### config.mk
export PLATFORM = asap7
export DESIGN_NAME = bdc_clk_phase_generator
export DESIGN_NICKNAME = d
export VERILOG_FILES = /design/src/rtl/bdc_clk_phase_generator.sv
export SDC_FILE = /design/constraint.sdc
export NUM_CORES = 1
export LEC_CHECK = 0
export BUFFER_PORTS_ARGS = -buffer_cell BUFx2_ASAP7_75t_R
export CORE_MARGIN = 1.2
export CORE_UTILIZATION = 45
export CORNER = TC
export CTS_BUF_LIST = BUFx16f_ASAP7_75t_R
export DETAILED_ROUTE_END_ITERATION = 10
export GPL_ROUTABILITY_DRIVEN = 0
export PLACE_DENSITY = 0.67
export SYNTH_ARGS = -nofsm -noshare
export SYNTH_HDL_FRONTEND = slang
export SYNTH_SLANG_ARGS = --single-unit
### constraint.sdc
# times in ps, capacitances in fF
create_clock -name clk -period 810 [get_ports clk]
set_input_delay 121.5 -clock clk [delete_from_list [all_inputs] [get_ports clk]]
set_output_delay 121.5 -clock clk [all_outputs]
set_load 5 [all_outputs]
### src/rtl/bdc_clk_phase_generator.sv
// BDC clock strobe and sub-phase tap generator driven by a remainder accumulator.
// Define BDC_CLK_PHASE_TAPS_EN to build the threshold registers and phase_pulse[NPH-1:1] taps.
module bdc_clk_phase_generator #(
    parameter int DIV_LOG2   = 7,
    parameter int SYNC_W     = 32,
    parameter int PHASE_LOG2 = 2
) (
    input  logic                         clk,
    input  logic                         rst,
    input  logic                         enable,
    input  logic [SYNC_W-1:0]            sync_length,
    input  logic                         set_sync_length,
    output logic                         bdc_clk_pulse,
    output logic [(1<<PHASE_LOG2)-1:0]   phase_pulse,
    output logic                         locked,
    output logic                         len_err
);

    localparam int NPH = 1 << PHASE_LOG2;
    localparam logic [SYNC_W:0] STEP = (SYNC_W+1)'(1) << DIV_LOG2;
`ifdef BDC_CLK_PHASE_TAPS_EN
    localparam logic [SYNC_W:0] MINLEN = STEP << PHASE_LOG2;
`else
    localparam logic [SYNC_W:0] MINLEN = STEP;
`endif

    logic [SYNC_W-1:0] len_q, len_d;
    logic [SYNC_W:0]   acc_q, acc_d;
    logic              locked_q, locked_d;
    logic              len_err_q, len_err_d;
    logic              bdc_q, bdc_d;
    logic [NPH-1:0]    tap_q, tap_d;
    logic [SYNC_W:0]   acc_next;
    logic              step_en;

`ifdef BDC_CLK_PHASE_TAPS_EN
    logic              thr_rdy_q, thr_rdy_d;
    logic [SYNC_W-1:0] thr_q [1:NPH-1];

    // Full-width product, then truncate: thr_k = floor(len * k / NPH).
    function automatic logic [SYNC_W-1:0] tap_threshold(input logic [SYNC_W-1:0] len,
                                                        input int k);
        logic [SYNC_W+PHASE_LOG2-1:0] prod;
        prod = (SYNC_W+PHASE_LOG2)'(len) * (SYNC_W+PHASE_LOG2)'(k);
        return prod[SYNC_W+PHASE_LOG2-1:PHASE_LOG2];
    endfunction

    // Thresholds are captured once, in the cycle after a valid load.
    always_ff @(posedge clk) begin
        if (!thr_rdy_q) begin
            for (int k = 1; k < NPH; k++) begin
                thr_q[k] <= tap_threshold(len_q, k);
            end
        end
    end
`endif

    always_comb begin
        len_d     = len_q;
        acc_d     = acc_q;
        locked_d  = locked_q;
        len_err_d = len_err_q;
        bdc_d     = 1'b0;
        tap_d     = '0;
        acc_next  = acc_q + STEP;
        step_en   = locked_q && enable;
`ifdef BDC_CLK_PHASE_TAPS_EN
        thr_rdy_d = locked_q;
        step_en   = step_en && thr_rdy_q;
`endif
        if (set_sync_length) begin
            if ({1'b0, sync_length} >= MINLEN) begin
                len_d     = sync_length;
                acc_d     = '0;
                locked_d  = 1'b1;
                len_err_d = 1'b0;
`ifdef BDC_CLK_PHASE_TAPS_EN
                thr_rdy_d = 1'b0;
`endif
            end else begin
                len_err_d = 1'b1;
            end
        end else if (step_en) begin
            if (acc_next >= {1'b0, len_q}) begin
                acc_d = acc_next - {1'b0, len_q};
                bdc_d = 1'b1;
            end else begin
                acc_d = acc_next;
            end
`ifdef BDC_CLK_PHASE_TAPS_EN
            // A tap fires when this step carries the accumulator across its threshold.
            for (int k = 1; k < NPH; k++) begin
                if (({1'b0, thr_q[k]} > acc_q) && ({1'b0, thr_q[k]} <= acc_next)) begin
                    tap_d[k] = 1'b1;
                end
            end
`endif
        end
        tap_d[0] = bdc_d;
    end

    always_ff @(posedge clk) begin
        if (rst) begin
            len_q     <= '0;
            acc_q     <= '0;
            locked_q  <= 1'b0;
            len_err_q <= 1'b0;
            bdc_q     <= 1'b0;
            tap_q     <= '0;
`ifdef BDC_CLK_PHASE_TAPS_EN
            thr_rdy_q <= 1'b0;
`endif
        end else begin
            len_q     <= len_d;
            acc_q     <= acc_d;
            locked_q  <= locked_d;
            len_err_q <= len_err_d;
            bdc_q     <= bdc_d;
            tap_q     <= tap_d;
`ifdef BDC_CLK_PHASE_TAPS_EN
            thr_rdy_q <= thr_rdy_d;
`endif
        end
    end

    assign bdc_clk_pulse = bdc_q;
    assign phase_pulse   = tap_q;
    assign locked        = locked_q;
    assign len_err       = len_err_q;

endmodule

### asap7_excerpts/config.mk
# Excerpt of asap7/config.mk
# A value set with ?= is a default, which the design's own settings replace.
export DONT_USE_CELLS          = *x1p*_ASAP7* *xp*_ASAP7*
export DONT_USE_CELLS          += SDF* ICG*
export MIN_ROUTING_LAYER       ?= M2
export MIN_CLK_ROUTING_LAYER   ?= M4
export MAX_ROUTING_LAYER       ?= M7
### asap7_excerpts/tech.lef
# Excerpt of asap7/lef/asap7_tech_1x_201209.lef
LAYER M2
  TYPE ROUTING ;
  DIRECTION HORIZONTAL ;
  WIDTH 0.018 ;
  PITCH 0.045 0.036 ;
END M2
LAYER M3
  TYPE ROUTING ;
  DIRECTION VERTICAL ;
  PITCH 0.036 ;
  WIDTH 0.018 ;
END M3
LAYER M4
  TYPE ROUTING ;
  DIRECTION HORIZONTAL ;
  PITCH 0.048 ;
  WIDTH 0.024 ;
END M4
LAYER M5
  TYPE ROUTING ;
  DIRECTION VERTICAL ;
  PITCH 0.048 ;
  WIDTH 0.024 ;
END M5
LAYER M6
  TYPE ROUTING ;
  DIRECTION HORIZONTAL ;
  PITCH 0.064 ;
  WIDTH 0.032 ;
END M6
LAYER M7
  TYPE ROUTING ;
  DIRECTION VERTICAL ;
  PITCH 0.064 ;
  WIDTH 0.032 ;
  TYPE ROUTING ;
  DIRECTION VERTICAL ;
END M7
# Excerpt of asap7/lef/asap7sc7p5t_28_R_1x_220121a.lef
SITE asap7sc7p5t
  CLASS CORE ;
  SIZE 0.054 BY 0.270 ;
END asap7sc7p5t
### asap7_excerpts/setRC.tcl
# Excerpt of asap7/setRC.tcl
# kohm/um and fF/um, for estimates until the routed wires are extracted.
set_layer_rc -layer M2 -resistance 4.62311E-02 -capacitance 1.84542E-01
set_layer_rc -layer M3 -resistance 3.63251E-02 -capacitance 1.53955E-01
set_layer_rc -layer M4 -resistance 2.03083E-02 -capacitance 1.89434E-01
set_layer_rc -layer M5 -resistance 1.93005E-02 -capacitance 1.71593E-01
set_layer_rc -layer M6 -resistance 1.18619E-02 -capacitance 1.76146E-01
set_layer_rc -layer M7 -resistance 1.25311E-02 -capacitance 1.47030E-01
set_wire_rc -signal -resistance 3.23151E-02 -capacitance 1.73323E-01
set_wire_rc -clock -resistance 5.13971E-02 -capacitance 1.44549E-01
### asap7_excerpts/cells.lib
/* Parts of the Liberty data used for synthesis and timing (excerpt, values as in the source).
   Cells: for some kinds of gate, the type with the most instances after synthesis (run 1). Some
   cells of the worst setup path after layout (run 1) are included. Delay tables are given for some
   arcs of that path. Where several tables fit an arc's edges, the slowest sets its delay; tables
   that set no delay on this path are left out. Further tables are examples, with their first few
   index points only. All files have the units and conditions of the first. Other cells, attributes
   and tables are omitted. */
/* asap7/lib/NLDM/asap7sc7p5t_AO_RVT_TT_nldm_211120.lib.gz */
library (asap7sc7p5t_AO_RVT_TT_nldm_211120) {
  delay_model : table_lookup;
  capacitive_load_unit (1,ff);
  leakage_power_unit : "1pW";
  time_unit : "1ps";
  voltage_unit : "1V";
  nom_temperature : 25;
  nom_voltage : 0.7;
  operating_conditions (PVT_0P7V_25C) {
    process : 1;
    temperature : 25;
    voltage : 0.7;
  }
  lu_table_template (delay_template_7x7_x1) {
    variable_1 : input_net_transition;
    variable_2 : total_output_net_capacitance;
  }
  cell (AO21x1_ASAP7_75t_R) {
    area : 0.08748;
    leakage_power () {
      value : 121.333;
    }
    pin (Y) {
      direction : output;
      function : "(A1 * A2) + (B)";
    }
    pin (A1) {
      direction : input;
      capacitance : 0.556025;
    }
    pin (A2) {
      direction : input;
      capacitance : 0.57002;
    }
    pin (B) {
      direction : input;
      capacitance : 0.570737;
    }
  }
  cell (AO32x1_ASAP7_75t_R) {
    area : 0.11664;
    pin (Y) {
      direction : output;
      function : "(A1 * A2 * A3) + (B1 * B2)";
      timing () {
        related_pin : "B2";
        timing_sense : positive_unate;
        timing_type : combinational;
        when : "(A1 * A2 * !A3 * B1)";
        cell_fall (delay_template_7x7_x1) {
          index_1 ("5, 10, 20, 40, 80, 160, 320");
          index_2 ("0.72, 1.44, 2.88, 5.76, 11.52, 23.04, 46.08");
          values ( \
            "28.6414, 32.1138, 37.8189, 47.9293, 66.9643, 104.47, 179.219", \
            "30.1156, 33.5554, 39.3002, 49.4119, 68.4607, 105.965, 180.709", \
            "33.2229, 36.674, 42.4203, 52.5362, 71.5916, 109.096, 183.842", \
            "39.9461, 43.3726, 49.0534, 59.1734, 78.2181, 115.872, 190.66", \
            "50.4957, 54.0789, 59.9795, 70.2046, 89.2838, 126.811, 201.546", \
            "65.193, 69.0687, 75.1756, 85.5626, 104.737, 142.461, 217.266", \
            "85.2329, 89.6443, 96.2307, 106.996, 126.301, 163.885, 239.143" \
          );
        }
      }
    }
    pin (A1) {
      direction : input;
      capacitance : 0.502399;
    }
    pin (A2) {
      direction : input;
      capacitance : 0.416872;
    }
    pin (A3) {
      direction : input;
      capacitance : 0.465327;
    }
    pin (B1) {
      direction : input;
      capacitance : 0.443051;
    }
    pin (B2) {
      direction : input;
      capacitance : 0.401133;
    }
  }
}
/* asap7/lib/NLDM/asap7sc7p5t_INVBUF_RVT_TT_nldm_220122.lib.gz */
library (asap7sc7p5t_INVBUF_RVT_TT_nldm_211120) {
  cell (INVx1_ASAP7_75t_R) {
    area : 0.04374;
    leakage_power () {
      value : 51.1588;
    }
    pin (Y) {
      direction : output;
      function : "!A";
    }
    pin (A) {
      direction : input;
      capacitance : 0.619928;
    }
  }
}
/* asap7/lib/NLDM/asap7sc7p5t_OA_RVT_TT_nldm_211120.lib.gz */
library (asap7sc7p5t_OA_RVT_TT_nldm_211120) {
  cell (OA211x2_ASAP7_75t_R) {
    area : 0.11664;
    leakage_power () {
      value : 158.446;
    }
    pin (Y) {
      direction : output;
      function : "(A1 * B * C) + (A2 * B * C)";
    }
    pin (A1) {
      direction : input;
      capacitance : 0.488092;
    }
    pin (A2) {
      direction : input;
      capacitance : 0.516908;
    }
    pin (B) {
      direction : input;
      capacitance : 0.393812;
    }
    pin (C) {
      direction : input;
      capacitance : 0.404454;
    }
  }
}
/* asap7/lib/NLDM/asap7sc7p5t_SEQ_RVT_TT_nldm_220123.lib */
library (asap7sc7p5t_SEQ_RVT_TT_nldm_220123) {
  lu_table_template (delay_template_7x7) {
    variable_1 : input_net_transition;
    variable_2 : total_output_net_capacitance;
  }
  power_lut_template (passive_power_template_7x1) {
    variable_1 : input_transition_time;
  }
  cell (DFFHQNx1_ASAP7_75t_R) {
    area : 0.2916;
    leakage_power () {
      value : 229.737;
    }
    pin (QN) {
      direction : output;
      function : "IQN";
      timing () {
        related_pin : "CLK";
        timing_sense : non_unate;
        timing_type : rising_edge;
        cell_fall (delay_template_7x7) {
          index_1 ("5, 10, 20, 40, 80, 160, 320");
          index_2 ("0.72, 1.44, 2.88, 5.76, 11.52, 23.04, 46.08");
          values ( \
            "45.3965, 50.6291, 58.9449, 71.3712, 92.0028, 130.155, 205.035", \
            "47.1353, 52.3665, 60.6831, 73.1098, 93.7363, 131.906, 206.78", \
            "50.4067, 55.6394, 63.9543, 76.3841, 97.0178, 135.181, 210.049", \
            "56.0443, 61.2689, 69.5821, 82.014, 102.663, 140.816, 215.688", \
            "63.7522, 69.0054, 77.3232, 89.7627, 110.403, 148.556, 223.446", \
            "74.2208, 79.4393, 87.7537, 100.194, 120.85, 159.017, 233.905", \
            "88.24, 93.4425, 101.744, 114.199, 134.848, 173.039, 247.907" \
          );
        }
      }
    }
    pin (CLK) {
      direction : input;
      capacitance : 0.474736;
      internal_power () {
        when : "(!D * !QN)";
        fall_power (passive_power_template_7x1) {
          index_1 ("5, 10");
          values ( \
            "0.573837, 0.570405" \
          );
        }
      }
    }
    pin (D) {
      direction : input;
      capacitance : 0.558822;
    }
    ff (IQN,IQNN) {
      clocked_on : "CLK";
      next_state : "!D";
    }
  }
}
/* asap7/lib/NLDM/asap7sc7p5t_SIMPLE_RVT_TT_nldm_211120.lib.gz */
library (asap7sc7p5t_SIMPLE_RVT_TT_nldm_211120) {
  lu_table_template (delay_template_7x7_x1) {
    variable_1 : input_net_transition;
    variable_2 : total_output_net_capacitance;
  }
  power_lut_template (power_template_7x7_x1) {
    variable_1 : input_transition_time;
    variable_2 : total_output_net_capacitance;
  }
  cell (XNOR2x2_ASAP7_75t_R) {
    area : 0.16038;
    leakage_power () {
      value : 236.537;
    }
    pin (Y) {
      direction : output;
      function : "(A * B) + (!A * !B)";
      internal_power () {
        related_pin : "B";
        when : "!A";
        rise_power (power_template_7x7_x1) {
          index_1 ("5, 10");
          index_2 ("1.44, 2.88, 5.76");
          values ( \
            "0.489691, 0.497529, 0.505231", \
            "0.485732, 0.493245, 0.500665" \
          );
        }
      }
    }
    pin (A) {
      direction : input;
      capacitance : 0.972655;
    }
    pin (B) {
      direction : input;
      capacitance : 0.940348;
    }
  }
  cell (XOR2x2_ASAP7_75t_R) {
    area : 0.16038;
    pin (Y) {
      direction : output;
      function : "(A * !B) + (!A * B)";
      timing () {
        related_pin : "B";
        timing_sense : negative_unate;
        timing_type : combinational;
        when : "A";
        cell_fall (delay_template_7x7_x1) {
          index_1 ("5, 10, 20, 40, 80, 160, 320");
          index_2 ("1.44, 2.88, 5.76, 11.52, 23.04, 46.08, 92.16");
          values ( \
            "26.5914, 29.5925, 34.7584, 44.3622, 63.1883, 100.666, 175.515", \
            "27.749, 30.7431, 35.9129, 45.5194, 64.3412, 101.821, 176.661", \
            "29.9044, 32.8951, 38.0709, 47.6777, 66.5028, 103.976, 178.83", \
            "33.2331, 36.2239, 41.3969, 50.9999, 69.7981, 107.265, 182.109", \
            "37.781, 40.801, 45.9753, 55.5822, 74.3946, 111.875, 186.721", \
            "43.6009, 46.625, 51.8348, 61.4783, 80.2838, 117.747, 192.6", \
            "50.3, 53.3806, 58.6279, 68.2781, 87.1245, 124.627, 199.555" \
          );
        }
      }
    }
    pin (A) {
      direction : input;
      capacitance : 0.920837;
    }
    pin (B) {
      direction : input;
      capacitance : 0.972031;
    }
  }
}
== Use of the excerpt's cells after synthesis (run 1) ==
{| class="wikitable"
|+ Cells by type
! cell !! number !! area of all instances (µm²)
|-
| AO21x1 || 82 || 7.173
|-
| DFFHQNx1 || 68 || 19.829
|-
| INVx1 || 67 || 2.931
|-
| XNOR2x2 || 58 || 9.302
|-
| OA211x2 || 57 || 6.648
|-
| XOR2x2 || 23 || 3.689
|-
| AO32x1 || 16 || 1.866
|-
| types not in the excerpt (33) || 443 || 47.589
|-
| total || 814 || 99.027
|}

== Worst setup path after layout (run 1), arc by arc ==
Loads are pin plus wire capacitance. Wire resistance can move a delay away from a plain table lookup.

* Path kind: register to register
* Clock arrival at the launching flip-flop: 47.8 ps

{| class="wikitable"
|+ Arc by arc
! cell !! pins !! transitions !! wire delay to the input (ps) !! slew at the input (ps) !! load capacitance (fF) !! arc delay (ps)
|-
| DFFHQNx1 || CLK -> QN || rise -> fall || 0.0 || 11.1 || 9.29 || 85.6
|-
| OR5x1 || B -> Y || fall -> fall || 0.6 || 79.8 || 8.54 || 89.0
|-
| OR4x1 || C -> Y || fall -> fall || 1.1 || 73.5 || 14.55 || 96.3
|-
| XOR2x2 || B -> Y || fall -> rise || 1.8 || 116.3 || 2.94 || 61.3
|-
| XOR2x2 || B -> Y || rise -> fall || 0.1 || 21.2 || 2.95 || 33.1
|-
| OA211x2 || B -> Y || fall -> fall || 0.4 || 17.9 || 2.40 || 42.1
|-
| AO221x1 || B2 -> Y || fall -> fall || 0.2 || 18.9 || 0.82 || 31.7
|-
| AO21x2 || B -> Y || fall -> fall || 0.1 || 12.8 || 4.47 || 33.6
|-
| AO21x1 || A1 -> Y || fall -> fall || 0.8 || 23.1 || 16.39 || 76.2
|-
| BUFx3 || A -> Y || fall -> fall || 1.1 || 122.4 || 14.08 || 59.1
|-
| NAND2x1 || A -> Y || fall -> rise || 1.5 || 40.9 || 1.02 || 23.2
|-
| XNOR2x2 || B -> Y || rise -> fall || 0.1 || 23.0 || 0.51 || 36.5
|-
| AO32x1 || B2 -> Y || fall -> fall || 0.0 || 8.8 || 0.79 || 30.1
|}

* Data arrival time: 753.3 ps
* Data required time: 849.9 ps
* Path slack: 96.5 ps

==> flow_summary.yaml, run 1 <==
worst_setup_path:
  arrival_ps: 753
  required_ps: 850
  cp-end-kind: "flop"
  criticalPathCategory: "reg -> reg"
  worstPathMaxFanout: 18
  startpoint_type: "flop"
routing:
  wire_per_inst_um: 2.434
  postRouteWirelength_um: 2271
  num_vias: 7649
  drtIter0Drc: 265
  drc: 0
  dr.pass1.iters: 4
  avgViaCountPerCell: 8.198
  postRouteAntennaNets: 0
clock_tree:
  cts_resized: 0
  clk_pin_slew_ps: 12
  holdBufCountCts: 0
  clock_sinks: 68
  clock_path_buffers: 2
  clock_latency_ps: 49
  cts-buffers-inserted: 9
  cts_tree: "done"
  post-cts-setup-buffers: 0
  cts-root-buf: "BUFx16f"
  htree_num_levels: 3
final_layout:
  nNetsFinal: 857
  drive_gt1_share_pct: 40.97
  synthToLayoutAreaGrowth_pct: 6.332
  final_util_pct: 48.99
  final_common_cell: "AO21x1"
  mostFrequentLayoutCells: "AO21x1, DFFHQNx1, INVx1"
  diodes: 0
  fin_area_um2: 105.3
  fill_cells: 1095
  final_cells: 933
floorplan:
  ios: 43
  rows: 54
  die_area_um2: 297.0
  die_w_um: 17.23
  start_util_pct: 46.07
  core_area_um2: 214.9
  die_y_um: 17.23
power:
  total_leakage_power_nw: 97.49
  p_sw_mw: 0.08845
  p_comb_share_pct: 21.3
  ir_worst_vdd_mv: 1.071
  p_int_mw: 0.2258
  swShare_pct: 28.14
  power.density_nw_per_um2: 2986
  clkPwrFrac_pct: 43.9
  finalPower_mw: 0.3144
  seqPwrFrac_pct: 34.9
sta:
  maxSlewHeadroom_pct: 34.74
  setup_viol: 0
  fin_skew_ps: 4.430
  rsz0062_at_grt: "no"
  worst_slew_pin_slew_ps: 208.8
  fin_crit_sh_pct: 88.09
  post-route-min-period_ps: 713.5
  hold_viol: 0
  fmax_ghz: 1.402
  drv_slew: 0
  fin_tns_setup_ps: 0
min_path:
  hold_class: "reg -> reg"
run_status:
  outcome: "completed"
global_route:
  grt_pass1_wl_um: 3484
  grt_start_max_net_pins: 63
  grt-ovfl-total: 0
  grt_pass1_vias: 6807
  grt_usage_pct: 9.049
placement:
  hpwl_um: 1671
  port_buffers: 39
  placed_cells_incl_taps: 917
  post_dp_cell_area_um2: 101.6
yosys:
  synth_warnings: 1
  seq_area_frac_synth_pct: 20.02
  syn_area_um2: 99.03
  synth_flop_cell: "DFFHQNx1"
  syn_inst: 814
  avgSynthCellArea_um2: 0.1217
  async_flop_share_pct: 0
  synth-seq-cells: 68
  yosys.area.top_type: "DFFHQNx1"
  synthTopCellsByArea: "DFFHQNx1, XNOR2x2, AO21x1"
  synth_cell_types: 40
  yosysTopAreaCellShare_pct: 20.02
job:
  timing.max_cap.violations: 0
==> stage by stage <==
step	hold slack (ps)	setup WS [ps]
6_report	57.41	96.51
5_1_grt	60.23	83.67
4_1_cts	57.49	101.5
3_5_place_dp	57.36	103.8
3_3_place_gp	56.52	109.0
2_1_floorplan	54.03	263.8
==> kinds of logic (layout without fill, tap and decap cells) <==
group,after synthesis,count (layout),synth area share [%]
adders and majority gates,13,13,1.796
xor gates and xnor gates,82,82,13.30
and+or+nand+nor,253,253,24.15
DFF,68,68,20.02
other,1,3,0.04417
buffers and inverters,119,128,7.008
AOI/OAI and AO/OA,278,278,33.69
==> worst paths after layout <==
kind | cells after the start | slack (ps) | endpoint | startpoint
min | 1 | 57 | locked$_SDFFE_PP0P_ | locked$_SDFFE_PP0P_
max reg2reg | 12 | 97 | acc_q[22]$_SDFFE_PP0P_ | acc_q[8]$_SDFFE_PP0P_
min reg2reg | 1 | 57 | locked$_SDFFE_PP0P_ | locked$_SDFFE_PP0P_
max | 12 | 97 | acc_q[22]$_SDFFE_PP0P_ | acc_q[8]$_SDFFE_PP0P_
==> final cells by class <==
| class | instances | area (um^2) | area share, % |
|---|---|---|---|
| Timing Repair Buffer | 45 | 3.368 | 3.199 |
| Multi-Input combinational cell | 626 | 72.21 | 68.58 |
| Sequential cell | 68 | 19.83 | 18.83 |
| Clock buffer | 10 | 3.208 | 3.046 |
| Inverter | 67 | 2.945 | 2.797 |
| Tie cell | 3 | 0.1312 | 0.1246 |
| Tap cell | 108 | 3.149 | 2.991 |
| Clock inverter | 6 | 0.4520 | 0.4292 |
==> critical path, cell delays in order (launching register included) <==
cell and delay, ps:
DFFHQNx1 86, OR5x1 89, OR4x1 96, XOR2x2 61, XOR2x2 33, OA211x2 42
AO221x1 32, AO21x2 34, AO21x1 76, BUFx3 59, NAND2x1 23, XNOR2x2 36
AO32x1 30
==> flip-flops by register name, indices dropped and copies added (netlist names) <==
register     count
acc_q           33
len_q           32
len_err          1
locked           1
phase_pulse      1
==> synth_stat cells, types with 10 or more instances <==
master / number
DFFHQNx1: 68
AO221x1: 10
MAJx2: 12
AO32x1: 16
AO21x1: 82
OR3x1: 36
OA211x2: 57
NOR2x1: 23
AND2x2: 57
OAI21x1: 17
OR4x1: 16
NAND2x1: 45
OR2x2: 19
BUFx2: 45
OA21x2: 26
XNOR2x2: 58
OA31x2: 10
INVx1: 67
AOI21x1: 14
AND3x1: 24
XOR2x2: 23
==> routing by layer <==
| metal | wire (um) | vias to the layer above | part of all wire [%] | global-route usage (%) |
|---|---|---|---|---|
| M1 | - | 2947 | - | - |
| M2 | 884 | 4215 | 39 | 20.92 |
| M3 | 1142 | 447 | 50 | 18.90 |
| M4 | 201 | 40 | 8.9 | 1.954 |
| M5 | 43 | 0 | 1.9 | 1.849 |
| M6 | 0 | 0 | 0 | 0 |
| M7 | 0 | - | 0 | 0 |
==> power groups by stage <==
| stage | sequential [mW] | combinational, mW | clock [mW] |
|---|---|---|---|
| final | 0.110 | 0.0668 | 0.138 |
| after global routing | 0.110 | 0.0698 | 0.142 |
| after CTS | 0.110 | 0.0668 | 0.139 |
| after detailed placement | 0.112 | 0.0666 | 0 |
| after global placement | 0.112 | 0.0665 | 0 |
| after floorplan | 0.110 | 0.0593 | 0 |
No activity file was read; power rests on OpenSTA's default activity.
==> inputs of run 2 (changes only) <==
Settings changed: GPL_TIMING_DRIVEN from default to 0, MAX_ROUTING_LAYER from default to M5, SKIP_CTS_REPAIR_TIMING from default to 1.
==> run 2 against run 1 <==
  * Sequential share of layout area is 0.56 points lower
  * Maximum frequency is 13% higher
  * Cell area grew 3.1%
  * Combinational power up 5.1%
  * Power fell by 1.9%
  * Utilization up 1.5 points
  * Sequential cell count did not move
  * Non-clock buffer count is 46 higher
  * Count of clock-buffer cells in the layout decreased by 1
  * Sequential power hardly changed
  * Register-to-register slack improved by 84 ps
  * Largest power group unchanged
==> flow_summary.yaml, run 2 (synthesis gave the netlist of run 1 again) <==
routing:
  drtIter0Drc: 189
  wire_per_inst_um: 2.493
  postRouteAntennaNets: 0
  num_vias: 7852
  m3RoutedLength_um: 1231
  dr.pass1.iters: 4
  avgViaCountPerCell: 8.020
  postRouteWirelength_um: 2441
  drc: 0
  m4_length_um: 178
  wl_m2_um: 995
power:
  p_int_mw: 0.2193
  swShare_pct: 28.84
  seqPwrFrac_pct: 35.2
  p_sw_mw: 0.08890
  ir_worst_vdd_mv: 1.058
  clkPwrFrac_pct: 42.1
  power.density_nw_per_um2: 2841
  total_leakage_power_nw: 102.6
  finalPower_mw: 0.3083
  p_comb_share_pct: 22.8
floorplan:
  core_area_um2: 214.9
  start_util_pct: 46.07
  die_area_um2: 297.0
  ios: 43
  die_w_um: 17.23
  rows: 54
  die_y_um: 17.23
placement:
  hpwl_um: 1876
  placed_cells_incl_taps: 963
  port_buffers: 39
  place_ws_ps: 187.1
  post_dp_cell_area_um2: 105.1
final_layout:
  final_common_cell: "BUFx2"
  reg.largest.list: "acc_q (33), len_q (32)"
  diodes: 0
  regMostFlops: "acc_q"
  nNetsFinal: 903
  final_cells: 979
  mostFrequentLayoutCells: "BUFx2, AO21x1, INVx1, DFFHQNx1, XNOR2x2"
  largest_reg_flops: 33
  drive_gt1_share_pct: 43.97
  synthToLayoutAreaGrowth_pct: 9.585
  fin_area_um2: 108.5
worst_setup_path:
  worstPathMaxFanout: 10
  criticalPathCategory: "reg -> reg"
  startpoint_type: "flop"
  cp-end-kind: "flop"
  arrival_ps: 664
  required_ps: 844
sta:
  setup_viol: 0
  post-route-min-period_ps: 629.2
  fin_crit_sh_pct: 77.67
  hold_viol: 0
  drv_slew: 0
  fin_skew_ps: 6.557
  rsz0062_at_grt: "no"
  worst_slew_pin_slew_ps: 92.41
  setup_slack_ps: 180.8
  maxSlewHeadroom_pct: 71.12
  fmax_ghz: 1.589
  fin_tns_setup_ps: 0
clock_tree:
  cts-root-buf: "BUFx16f"
  clk_pin_slew_ps: 13
  cts-buffers-inserted: 9
  htree_num_levels: 3
  clock_path_buffers: 2
  cts_tree: "done"
  clock_latency_ps: 51
  clock_sinks: 68
job:
  timing.max_cap.violations: 0
global_route:
  grt_usage_pct: 12.70
  grt_pass1_vias: 6949
  grt_start_max_net_pins: 13
  grt-ovfl-total: 0
  grt_pass1_wl_um: 3711
run_status:
  outcome: "completed"
min_path:
  hold_class: "reg -> reg"
## run 2: cell types whose count changed in the layout (fill, tap and decap cells not counted), sizes merged
cell,change
BUF,+45
INV,+1
## run 2: layout make-up
class                      instances  area, um^2
tie                                3      0.1312
multi-input combinational        626       72.21
sequential                        68       19.83
clock buffer                       9       2.887
timing repair buffer              39       2.843
buffer                            52       4.010
tap                              108       3.149
clock inverter                     7      0.5249
inverter                          67       2.931
fill                            1165       106.4
## run 2: power by group through the flow
stage,logic (mW),clock network (mW),registers [mW]
finish,0.0702,0.130,0.108
global route,0.0731,0.134,0.109
CTS,0.0699,0.130,0.108
detailed placement,0.0697,0,0.111
global placement,0.0695,0,0.111
floorplan,0.0593,0,0.110
## run 2: final timing paths
path,slack [ps],start,cells past startpoint,endpoint
max,181,acc_q[9]$_SDFFE_PP0P_,15,acc_q[18]$_SDFFE_PP0P_
min,57,locked$_SDFFE_PP0P_,1,locked$_SDFFE_PP0P_
max reg2reg,181,acc_q[9]$_SDFFE_PP0P_,15,acc_q[18]$_SDFFE_PP0P_
min reg2reg,57,locked$_SDFFE_PP0P_,1,locked$_SDFFE_PP0P_
## run 2: worst max-delay path: stages (launching register included)
cell,delay (ps)
DFFHQNx1,74
OR5x1,61
BUFx6f,28
NOR3x1,42
BUFx2,55
AO211x2,41
AO21x1,25
AO22x1,31
AOI221x1,25
OR3x1,40
AO21x1,44
BUFx3,41
BUFx3,36
NAND2x1,18
AO32x1,25
AND2x2,20
## run 2: stage by stage
step	hold WS, ps	util, %
6_report	57.39	50.49
5_1_grt	59.99	50.49
4_1_cts	57.05	50.49
3_5_place_dp	56.95	48.90
3_3_place_gp	56.29	48.90
2_1_floorplan	54.03	-
## run 2: routing by layer
layer / vias up / share of wire (%) / global-route usage [%]
M7: - / 0 / -
M1: 3039 / - / -
M5: 0 / 1.5 / 1.930
M3: 395 / 50 / 20.45
M6: 0 / 0 / -
M2: 4386 / 41 / 22.94
M4: 32 / 7.3 / 1.707
==> inputs of run 3 (changes only) <==
Settings changed: ABC_AREA from default to 1, PLACE_DENSITY 0.67 to 0.69.
Clock period 810 ps to 550 ps, I/O delays scaled along.
==> run 3 against run 2 <==
  * Cell count up 22%
  * Clock power up 63%
  * Synthesized area up 11%
  * Register-to-register slack worse by 160 ps
  * Via count up 3.2%
  * Non-clock buffer count up 8
  * Maximum frequency up 18%
  * Synthesized cell count up 22%
  * Cell area up 14%
  * Clock skew down 1.5 ps
  * Sequential cell count unchanged
  * Count of clock-buffer cells in the layout up 1
  * Highest routed layer unchanged
==> flow_summary.yaml, run 3 <==
worst_setup_path:
  cpMaxStageDelayCell: "DFFHQNx2"
  crit_family: "simple AND/OR/NAND/NOR gates"
  arrival_ps: 566
  criticalPathCategory: "reg -> reg"
  cp-end-kind: "flop"
  crit_top_cell: "NAND2x2"
  required_ps: 582
  startpoint_type: "flop"
  worstPathMaxFanout: 10
  critical_path_buf_inv_count: 3
  max_stage_delay_ps: 72
  crit_chain: "NOR2x2 > NAND2x2 > BUFx6f > NOR3x2 > NAND2x2 > OAI21x1 > NAND3x1 > NAND2x2 > NOR2x1 > NAND2x1 > NOR2x1 > AOI211x1 > BUFx3 > BUFx4f > AOI21x1 > NAND2x1 > AOI21x1"
yosys:
  synth-seq-cells: 68
  seq_area_frac_synth_pct: 18.02
  syn_inst: 991
  avgSynthCellArea_um2: 0.1111
  yosys.area.top_type: "DFFHQNx1"
  syn_area_um2: 110.1
  synth_warnings: 1
  synth_cell_types: 34
  yosysTopAreaCellShare_pct: 18.02
  synthTopCellsByArea: "DFFHQNx1, NAND2x1, AOI21x1"
  synth_flop_cell: "DFFHQNx1"
  async_flop_share_pct: 0
  yosysMostFrequentCell: "NAND2x1"
  synthTopCellsByCount: "NAND2x1, INVx1, NOR2x1"
power:
  seqPwrFrac_pct: 32.0
  ir_worst_vdd_mv: 2.029
  swShare_pct: 32.21
  power.density_nw_per_um2: 4025
  total_leakage_power_nw: 113.3
  p_int_mw: 0.3372
  clkPwrFrac_pct: 42.5
  p_comb_share_pct: 25.5
  p_sw_mw: 0.1603
placement:
  hpwl_um: 1991
  port_buffers: 39
  post_dp_cell_area_um2: 116.3
clock_tree:
  clock_latency_ps: 50
  clk_pin_slew_ps: 14
  htree_num_levels: 3
  cts-buffers-inserted: 9
  cts-root-buf: "BUFx16f"
  clock_sinks: 68
  clock_path_buffers: 2
  cts_tree: "done"
min_path:
  hold_class: "in -> reg"
routing:
  postRouteAntennaNets: 0
  postRouteWirelength_um: 2467
  num_vias: 8101
  drc: 0
  avgViaCountPerCell: 6.796
  m4_length_um: 135
  dr.pass1.iters: 3
  wire_per_inst_um: 2.070
  wl_m2_um: 1029
  m3RoutedLength_um: 1263
  route.top_layer_used: "M5"
  drtIter0Drc: 94
sta:
  post-route-min-period_ps: 533.6
  hold_viol: 0
  fin_crit_sh_pct: 97.01
  drv_slew: 0
  fin_skew_ps: 5.031
  worst_slew_pin_slew_ps: 79.49
  setup_viol: 0
  maxSlewHeadroom_pct: 75.16
  fmax_ghz: 1.874
final_layout:
  largest_reg_flops: 33
  seq_area_um2: 19.87
  multi_input_area_um2: 80.95
  mostFrequentLayoutCells: "NAND2x1, INVx1, NOR2x1"
  fin_area_um2: 123.6
  fill_cells: 1283
  final_util_pct: 51.64
  diodes: 0
  drive_gt1_share_pct: 26.53
  nNetsFinal: 1110
  final_common_cell: "NAND2x1"
  regMostFlops: "acc_q"
  reg.largest.list: "acc_q (33), len_q (32)"
  synthToLayoutAreaGrowth_pct: 12.31
floorplan:
  core_area_um2: 239.3
  die_area_um2: 325.4
  ios: 43
  start_util_pct: 45.99
  die_y_um: 18.04
  die_w_um: 18.04
  rows: 57
run_status:
  outcome: "completed"
global_route:
  grt_start_max_net_pins: 15
  grt-ovfl-total: 0
  grt_usage_pct: 11.99
  grt_pass1_vias: 7580
  grt_pass1_wl_um: 3802
job:
  timing.max_cap.violations: 0
run 3: kinds of logic (layout without fill, tap and decap cells):
| kind of cell | Yosys count | count (layout) | share of synthesized area, % |
|---|---|---|---|
| and+or+nand+nor | 383 | 384 | 34.63 |
| AOI/OAI and AO/OA | 297 | 297 | 30.64 |
| buffers and inverters | 186 | 270 | 8.584 |
| DFF | 68 | 68 | 18.02 |
| xor gates and xnor gates | 51 | 51 | 7.431 |
| adders and majority gates | 5 | 5 | 0.6623 |
| other | 1 | 3 | 0.03974 |
run 3: cell type report:
class	count	share of cell area [%]
timing repair buffer	68	4.400
tie	3	0.1062
clock inverter	6	1.003
tap	114	2.689
buffer	31	2.147
clock buffer	10	2.595
sequential	68	16.08
multi-input combinational	737	65.49
inverter	155	5.497
run 3: layer usage:
layer  vias up  track usage [%]
M6           0                -
M4          32            1.621
M3         307            19.49
M7           -                -
M5           0            1.517
M1        3322                -
M2        4440            21.79
run 3: final timing paths:
kind | start | endpoint | slack [ps] | depth (start not counted)
worst min-delay path | sync_length[6] | len_q[6]$_SDFFE_PP0P_ | 56 | 2
worst min register to register | acc_q[0]$_SDFFE_PP0P_ | acc_q[0]$_SDFFE_PP0P_ | 70 | 2
worst max-delay path | acc_q[8]$_SDFFE_PP0P_ | acc_q[26]$_SDFFE_PP0P_ | 16 | 17
worst max register to register | acc_q[8]$_SDFFE_PP0P_ | acc_q[26]$_SDFFE_PP0P_ | 16 | 17
run 3: power by group through the flow:
stage	sequential (mW)	combinational (mW)	clock (mW)
3_5_place_dp	0.163	0.127	0
2_1_floorplan	0.162	0.110	0
3_3_place_gp	0.163	0.126	0
4_1_cts	0.159	0.127	0.213
6_report	0.159	0.127	0.212
5_1_grt	0.159	0.133	0.218
run 3: metrics by stage:
step	power, mW	setup TNS (ps)	cells	setup WS, ps	hold WS [ps]
4_1_cts	0.4989	-781.3	1162	-33.04	55.31
6_report	0.4976	0	1192	16.44	56.36
3_3_place_gp	0.2887	-677.3	1146	-31.61	69.89
3_5_place_dp	0.2892	-719.9	1146	-33.86	70.19
5_1_grt	0.5105	-6.648	1192	-1.935	55.81
2_1_floorplan	0.2723	0	993	29.40	68.89
